### config.mk
export PLATFORM = ihp-sg13g2
export DESIGN_NAME = seed_round_ctrl
export DESIGN_NICKNAME = d
export VERILOG_FILES = /design/src/rtl/seed_pkg.sv /design/src/rtl/seed_phase_counter.sv /design/src/rtl/seed_round_ctrl.sv
export SDC_FILE = /design/constraint.sdc
export NUM_CORES = 1
export LEC_CHECK = 0
export BUFFER_PORTS_ARGS = -buffer_cell sg13g2_buf_2
export CAP_MARGIN = 20
export CELL_PAD_IN_SITES_DETAIL_PLACEMENT = 2
export CELL_PAD_IN_SITES_GLOBAL_PLACEMENT = 2
export CORE_MARGIN = 20
export CORE_UTILIZATION = 35
export CTS_CLUSTER_DIAMETER = 200
export CTS_CLUSTER_SIZE = 6
export DETAILED_ROUTE_END_ITERATION = 10
export GPL_TIMING_DRIVEN = 0
export PLACE_DENSITY = 0.89
export SYNTH_ARGS = -nofsm -noshare
export SYNTH_HDL_FRONTEND = slang
export SYNTH_SLANG_ARGS = --single-unit
### constraint.sdc
create_clock -name clk -period 1.95 [get_ports clk]
set_clock_uncertainty 0.2 [all_clocks]
set_input_delay 0.2925 -clock clk [delete_from_list [all_inputs] [get_ports clk]]
set_output_delay 0.2925 -clock clk [all_outputs]
set_load 0.02 [all_outputs]
### src/rtl/seed_pkg.sv
// Shared definitions for the SEED round sequencer: FSM states, round limits,
// mode encodings and the round-index endpoints for each direction.
package seed_pkg;

    typedef enum logic [1:0] {
        ST_IDLE = 2'd0,
        ST_LOAD = 2'd1,
        ST_RUN  = 2'd2,
        ST_DONE = 2'd3
    } seed_state_e;

    localparam int SEED_ROUNDS_MAX = 16;

    localparam logic MODE_ENC = 1'b0;
    localparam logic MODE_DEC = 1'b1;

    // Decryption walks the key schedule backwards, so the endpoints swap.
    function automatic logic [3:0] seed_first_idx(input logic mode_i, input int rounds);
        if (mode_i == MODE_DEC) begin
            return 4'(rounds - 1);
        end else begin
            return 4'd0;
        end
    endfunction

    function automatic logic [3:0] seed_last_idx(input logic mode_i, input int rounds);
        if (mode_i == MODE_DEC) begin
            return 4'd0;
        end else begin
            return 4'(rounds - 1);
        end
    endfunction

endpackage

### src/rtl/seed_phase_counter.sv
// Modulo-STEP_CYCLES sub-cycle counter with a registered terminal-count strobe.
// tc_force_i lets the sequencer raise the strobe outside the counting window.
module seed_phase_counter #(
    parameter int STEP_CYCLES = 4
) (
    input  logic       clk,
    input  logic       reset,
    input  logic       en_i,
    input  logic       clr_i,
    input  logic       adv_i,
    input  logic       tc_en_i,
    input  logic       tc_force_i,
    output logic [3:0] count_o,
    output logic       tc_o
);

    localparam logic [3:0] LAST = 4'(STEP_CYCLES - 1);

    logic [3:0] count_q;
    logic [3:0] count_d;
    logic       tc_q;

    always_comb begin
        count_d = count_q;
        if (clr_i) begin
            count_d = 4'd0;
        end else if (adv_i) begin
            if (count_q == LAST) begin
                count_d = 4'd0;
            end else begin
                count_d = count_q + 4'd1;
            end
        end else begin
            count_d = count_q;
        end
    end

    // The strobe is computed from the next count so it lines up with the phase it marks.
    always_ff @(posedge clk) begin
        if (reset) begin
            count_q <= 4'd0;
            tc_q    <= 1'b0;
        end else if (en_i) begin
            count_q <= count_d;
            tc_q    <= tc_force_i | (tc_en_i & (count_d == LAST));
        end else begin
            count_q <= count_q;
            tc_q    <= tc_q;
        end
    end

    assign count_o = count_q;
    assign tc_o    = tc_q;

endmodule

### src/rtl/seed_round_ctrl.sv
// SEED round sequencer: turns one go request into ROUNDS x STEP_CYCLES enabled cycles.
// Define SEED_ROUND_CTRL_DECRYPT_EN to honour the mode input (descending rounds).
module seed_round_ctrl
    import seed_pkg::*;
#(
    parameter int ROUNDS      = 16,
    parameter int STEP_CYCLES = 4
) (
    input  logic       clk,
    input  logic       reset,
    input  logic       clk_en,
    input  logic       go,
    input  logic       mode,
    output logic       start,
    output logic       sync,
    output logic       load,
    output logic [3:0] round_idx,
    output logic [3:0] phase,
    output logic       busy,
    output logic       done
);

    seed_state_e state_q;
    logic [3:0]  round_q;
    logic        start_q;
    logic        load_q;
    logic        busy_q;
    logic        done_q;

    logic [3:0]  round_step_s;
    logic [3:0]  first_idx_s;
    logic [3:0]  last_idx_s;
    logic        sync_s;
    logic        run_last_s;
    logic        ctr_clr_s;
    logic        ctr_adv_s;
    logic        ctr_tc_en_s;
    logic        ctr_force_s;

`ifdef SEED_ROUND_CTRL_DECRYPT_EN
    logic mode_q;

    // Mode is frozen at acceptance so later toggles cannot disturb a run.
    always_ff @(posedge clk) begin
        if (reset) begin
            mode_q <= MODE_ENC;
        end else if (clk_en && (state_q == ST_IDLE) && go) begin
            mode_q <= mode;
        end else begin
            mode_q <= mode_q;
        end
    end

    assign round_step_s = (mode_q == MODE_DEC) ? (round_q - 4'd1) : (round_q + 4'd1);
    assign first_idx_s  = seed_first_idx(mode, ROUNDS);
    assign last_idx_s   = seed_last_idx(mode_q, ROUNDS);
`else
    logic unused_mode_s;

    assign unused_mode_s = mode;
    assign round_step_s  = round_q + 4'd1;
    assign first_idx_s   = 4'd0;
    assign last_idx_s    = 4'(ROUNDS - 1);
`endif

    assign run_last_s = (state_q == ST_RUN) && sync_s && (round_q == last_idx_s);

    // Phase counter steering: held cleared outside RUN, strobe forced for the LOAD capture.
    always_comb begin
        ctr_clr_s   = 1'b1;
        ctr_adv_s   = 1'b0;
        ctr_tc_en_s = 1'b0;
        ctr_force_s = 1'b0;
        case (state_q)
            ST_IDLE: begin
                ctr_force_s = go;
            end
            ST_LOAD: begin
                ctr_tc_en_s = 1'b1;
            end
            ST_RUN: begin
                if (run_last_s) begin
                    ctr_clr_s = 1'b1;
                end else begin
                    ctr_clr_s   = 1'b0;
                    ctr_adv_s   = 1'b1;
                    ctr_tc_en_s = 1'b1;
                end
            end
            ST_DONE: begin
                ctr_clr_s = 1'b1;
            end
            default: begin
                ctr_clr_s = 1'b1;
            end
        endcase
    end

    seed_phase_counter #(
        .STEP_CYCLES(STEP_CYCLES)
    ) u_phase (
        .clk       (clk),
        .reset     (reset),
        .en_i      (clk_en),
        .clr_i     (ctr_clr_s),
        .adv_i     (ctr_adv_s),
        .tc_en_i   (ctr_tc_en_s),
        .tc_force_i(ctr_force_s),
        .count_o   (phase),
        .tc_o      (sync_s)
    );

    // Sequencer FSM with registered strobes and round index.
    always_ff @(posedge clk) begin
        if (reset) begin
            state_q <= ST_IDLE;
            round_q <= 4'd0;
            start_q <= 1'b0;
            load_q  <= 1'b0;
            busy_q  <= 1'b0;
            done_q  <= 1'b0;
        end else if (clk_en) begin
            case (state_q)
                ST_IDLE: begin
                    if (go) begin
                        state_q <= ST_LOAD;
                        round_q <= first_idx_s;
                        start_q <= 1'b1;
                        load_q  <= 1'b1;
                        busy_q  <= 1'b1;
                        done_q  <= 1'b0;
                    end else begin
                        state_q <= ST_IDLE;
                        round_q <= 4'd0;
                        start_q <= 1'b0;
                        load_q  <= 1'b0;
                        busy_q  <= 1'b0;
                        done_q  <= 1'b0;
                    end
                end
                ST_LOAD: begin
                    state_q <= ST_RUN;
                    start_q <= 1'b1;
                    load_q  <= 1'b0;
                    busy_q  <= 1'b1;
                    done_q  <= 1'b0;
                end
                ST_RUN: begin
                    if (run_last_s) begin
                        state_q <= ST_DONE;
                        start_q <= 1'b0;
                        done_q  <= 1'b1;
                    end else if (sync_s) begin
                        round_q <= round_step_s;
                    end else begin
                        round_q <= round_q;
                    end
                end
                ST_DONE: begin
                    state_q <= ST_IDLE;
                    round_q <= 4'd0;
                    start_q <= 1'b0;
                    load_q  <= 1'b0;
                    busy_q  <= 1'b0;
                    done_q  <= 1'b0;
                end
                default: begin
                    state_q <= ST_IDLE;
                    round_q <= 4'd0;
                    start_q <= 1'b0;
                    load_q  <= 1'b0;
                    busy_q  <= 1'b0;
                    done_q  <= 1'b0;
                end
            endcase
        end else begin
            state_q <= state_q;
        end
    end

    assign start     = start_q;
    assign sync      = sync_s;
    assign load      = load_q;
    assign round_idx = round_q;
    assign busy      = busy_q;
    assign done      = done_q;

endmodule

# After elaboration in Yosys (flattened, before gate mapping)
# Cells that the tools add are included.
[totals] wordCells=56 out_inout_bits=13 input_bits=5 reg_bits=15
[op_classes] muxes=22 n_reduce_logical=13 n_eq_ne=9 add_sub_neg=2 bitwise=2
[ops] operator="$mux W4" count=5
[ops] operator="$mux W1" count=9
[ops] operator="$add A4 B1 Y4 const B" count=2
[ops] operator="$eq A4 B2 Y1 const B" count=2
[ops] operator="$pmux W2 S4" count=1
[ops] operator="$pmux W4 S2" count=1
[ops] operator="$pmux W1 S2" count=3
[ops] operator="$reduce_and A2 Y1" count=3
[ops] operator="$eq A2 B2 Y1 const B" count=2
[ops] operator="$eq A4 B4 Y1 const B" count=1
[ops] operator="$ne A2 B2 Y1 const B" count=2
[ops] operator="$pmux W1 S4" count=1
[ops] operator="$reduce_and A4 Y1" count=1
[ops] operator="$reduce_bool A2 Y1" count=2
[ops] operator="$reduce_or A2 Y1" count=2
[ops] operator="$pmux W1 S3" count=1
[ops] operator="$reduce_bool A3 Y1" count=1
[ops] operator="$reduce_or A3 Y1" count=1
[ops] operator="$eq A2 B1 Y1 const B" count=1
[ops] operator="$logic_and A1 B1 Y1" count=2
[ops] operator="$logic_not A2 Y1" count=1
[ops] operator="$mux W2" count=1
[ops] operator="$ne A2 B1 Y1 const B" count=1
[ops] operator="$and A1 B1 Y1" count=1
[ops] operator="$or A1 B1 Y1" count=1

# Longest topological paths before layout
[depth] depth_word=10 ltp_mapped=5 mapped_depth_nobuf=4

# Hierarchy
# From an unflattened synthesis, not the netlist that was laid out.
[hier_totals] hier_cells=110 hier_area_um2=1665.5
[modules_own_cells] mod="seed_round_ctrl" cells_each=73 instances=1 area_per_inst_um2=1099.5 seq_area_each_um2=489.9
[modules_own_cells] mod="seed_phase_counter" cells_each=37 instances=1 area_per_inst_um2=566.1 seq_area_each_um2=244.9

# Worst setup path after synthesis
# OpenSTA, ideal clock, no wires.
[synth_timing] path_type="reg-to-reg" from="register state_q[0]" to="register round_q[2], in the netlist round_idx[2]" n_path_buf=0 path_stages_with_launch=5 required_ns=1.612 setup_time_ns=0.138 synth_period_minus_slack_ns=1.081 setup_slack_ns=0.869 arrival_time_ns=0.743 path_cell_list="dfrbpq_1 nand2b_2 or2_2 and2_2 a221oi_1"
[synth_between] elab_chain_len=5 elab_cells_between_ends=11 cone_classes="eq/ne (4); mux (1); reduce/logical (6)"
[synth_rtl] item="start: declaration" line="seed_round_ctrl.sv:23" rtl="seed_state_e state_q;"
[synth_rtl] item="start signal: assignment" line="seed_round_ctrl.sv:177" rtl="state_q <= state_q;"
[synth_rtl] item="$eq A2 B2 Y1" line="seed_round_ctrl.sv:66, seed_round_ctrl.sv:123"
[synth_rtl] item="$logic_and A1 B1 Y1 (2 in a row)" line="seed_round_ctrl.sv:66" rtl="assign run_last_s = (state_q == ST_RUN) && sync_s && (round_q == last_idx_s);"
[synth_rtl] item="$ne A2 B2 Y1 (no source line)"
[synth_rtl] item="$reduce_and A4 Y1 (no source line)"
[synth_rtl] item="end signal: assignment" line="seed_round_ctrl.sv:127" rtl="round_q <= first_idx_s;"
[synth_rtl] item="end signal: assignment" line="seed_round_ctrl.sv:154" rtl="round_q <= round_step_s;"
[synth_rtl] item="end signal: assignment" line="seed_round_ctrl.sv:156" rtl="round_q <= round_q;"
[synth_rtl] item="end: declaration" line="seed_round_ctrl.sv:24" rtl="logic [3:0] round_q;"
# Parallel ways exist; a longest one is shown, timed or not.
# A chain may end at the register's enable or synchronous reset.

# Worst setup path in the final report
[layout_timing] from="register state_q[1]" to="register round_q[1], in the netlist round_idx[1]"
# The elaborated chain is that of the path after synthesis.

==> impl_metrics.py <==
metrics = {
    "grt": {
        "grt_pass1_wl_um": 5260,
        "track_usage_pct": 4.56,
        "grt-ovfl-total": 0,
        "grt_max_degree": 9,
        "grt_pass1_vias": 788,
        "antenna_found_initial": 0,
    },
    "power_and_ir_drop": {
        "pwr_density_cell_mw_per_mm2": 333,
        "p_leak_nw": 135,
        "ir_drop_uv": 3220,
        "power_mw": 0.617,
    },
    "cts": {
        "htreeDepth": 2,
        "clock_sink_count": 15,
        "root_buffer": "buf_2",
        "cts.clk_slew.worst_paths_ps": 50,
        "cts_setup_buffers": 0,
        "clock_path_buffers": 2,
        "clock_latency_ps": 190,
        "numCtsBuffers": 5,
        "cts_tree": "done",
        "post_cts_resized": 0,
        "hold_buffers": 0,
    },
    "setup_path": {
        "critical_path_class": "register to register",
        "worst-path-max-fanout": 8,
        "cpLargestDelayFamily": "simple AND/OR/NAND/NOR gates",
        "crit_buf_inv": 2,
        "end_kind": "register",
        "crit_chain": "buf_16, buf_1, nand2b_2, or2_2, and2_2, a221oi_1",
        "critPathArrivalTime_ps": 1230,
        "critPathRequiredTime_ps": 1790,
        "cp_slowest_cell": "dfrbpq_1",
        "start_kind": "register",
        "max_stage_delay_ps": 220,
    },
    "sta": {
        "slew_viol_final": 0,
        "drv_fanout": 0,
        "post-route-min-period_ps": 1390,
        "timing.slew.headroom_pct": 92.4,
        "hold_viol": 0,
        "rsz0062_at_grt": "no",
        "fmax_mhz": 721,
        "fin_setup_tns_ps": 0,
        "fin_crit_sh_pct": 71.1,
        "worst_pin_slew_ps": 189,
        "setup-violations-final": 0,
    },
    "finish": {
        "area_delta_synth_final_pct": 21.9,
        "mostFrequentLayoutCells": "21 x buf_2, 15 x dfrbpq_1, 15 x tiehi",
        "layout-drive-gt1-share_pct": 20.0,
        "diodes": 0,
        "nFillCells": 277,
        "nets": 141,
        "mostFrequentLayoutCell": "buf_2",
    },
    "synthesis": {
        "synth.distinct_cells": 28,
        "synth-seq-cells": 15,
        "yosys.area.top_type": "dfrbpq_1",
        "yosys-top-cells-area": "dfrbpq_1 48%, a21oi_1 4.8%, o21ai_1 4.8%",
        "netlist_area_mm2": 0.00152,
        "synth_cells": 94,
        "yosysWarnings": 1,
        "synth_flop_cell": "dfrbpq_1",
        "syn_area_per_cell_um2": 16.2,
        "yosysTopAreaCellShare_pct": 48.3,
        "ys_seq_area_share_pct": 48.3,
    },
    "floorplanning": {
        "tapCellCount": 0,
        "die_area_mm2": 0.0112,
        "core-area_mm2": 0.00398,
        "fp.dieW_um": 106,
        "io_pins": 18,
        "start_util_pct": 38.3,
        "num_rows": 16,
        "fp.dieH_um": 106,
    },
    "detailed_routing": {
        "route.metal4.wl_um": 30,
        "wl_um": 3230,
        "wl_per_cell_um": 23.9,
        "dr_wl_metal3_um": 1210,
        "vias": 733,
        "drt.antenna.violating_nets": 0,
        "via_per_inst": 5.43,
        "drc": 0,
        "drt_iter0_markers": 39,
        "drt-pass1-iter-count": 4,
        "drt-metal2-wl_um": 1980,
    },
    "placed_design": {
        "routabilityCongestion": 0.490,
        "numPortBuffers": 16,
        "dpl.hpwl_um": 2560,
    },
    "status": {
        "status": "finished clean",
    },
    "run": {
        "maxCapViolations": 0,
    },
    "min_path": {
        "hold_path.class": "primary input to register",
    },
}
[worst reg2reg max path, stage delays in order, from the launching register on]
cell	delay (ps)
dfrbpq_1	220
buf_16	90
buf_1	160
nand2b_2	140
or2_2	190
and2_2	120
a221oi_1	130
[cells by family (layout without fill, tap and decap cells)]
kind of cell | Yosys count | after routing | synth area share (%)
AND/OR/NAND/NOR | 38 | 38 | 23.0
AO/OA/AOI/OAI | 26 | 26 | 18.4
flip-flops | 15 | 15 | 48.3
buffers and inverters | 11 | 38 | 6.79
XOR/XNOR | 2 | 2 | 1.91
other | 1 | 15 | 0.477
multiplexers | 1 | 1 | 1.19
[layout make-up]
class / instances / area (µm²) / share of cell area, %
Sequential cell: 15 / 735 / 39.6
Multi-Input combinational cell: 67 / 677 / 36.5
Timing Repair Buffer: 21 / 181 / 9.78
Tie cell: 15 / 109 / 5.87
Buffer: 3 / 59.9 / 3.23
Clock buffer: 5 / 45.4 / 2.44
Inverter: 8 / 43.5 / 2.35
Clock inverter: 1 / 5.44 / 0.293
[final timing paths]
kind               from      endpoint  slack (ps)  cells after the start
max reg2reg  state_q[1]  round_idx[1]         560                      6
max          state_q[1]  round_idx[1]         560                      6
min               reset    state_q[0]          70                      2
min reg2reg        done          done         100                      2
[synth_stat cells, types with 2 or more instances]
library cell,count
inv_1,8
buf_1,2
dfrbpq_1,15
and4_1,2
nand3_1,3
nand2b_1,2
nor3_1,4
a22oi_1,2
and2_1,3
a21oi_1,8
nand4_1,2
a21oi_2,2
a221oi_1,4
xnor2_1,2
nand2_1,7
a21o_1,2
nor2_1,8
o21ai_1,8
[through the flow]
| step | instances | utilization (%) | worst slack, ps | hold WS (ps) | instance area (µm²) |
|---|---|---|---|---|---|
| after floorplan | 108 | - | 869 | 130 | 1620 |
| after global placement | 124 | 44.5 | 718 | 82.4 | 1770 |
| after detailed placement | 129 | 45.4 | 577 | 90.3 | 1810 |
| after CTS | 135 | 46.7 | 563 | 64.0 | 1860 |
| after global routing | 135 | 46.7 | 474 | 56.3 | 1860 |
| final | 135 | 46.7 | 564 | 71.4 | 1860 |
[registers in the layout, summed over array words and instances (netlist names)]
signal and cells:
busy 1, start 1, load 1, done 1, u_phase.count_o 4, u_phase.tc_o 1, round_idx 4, state_q 2
[where the power goes]
| group | internal, mW | switching, mW |
|---|---|---|
| Combinational | 0.0256 | 0.0376 |
| Clock | 0.0521 | 0.0685 |
| Sequential | 0.427 | 0.00630 |
[layer usage]
layer	part of all wire, %	global-route usage (%)	up-vias
Metal5	0	0	-
Metal4	0.93	0	0
Metal3	38	5.92	9
Metal2	61	13.3	309
Metal1	-	-	415
(Power assumes the default switching activity.)
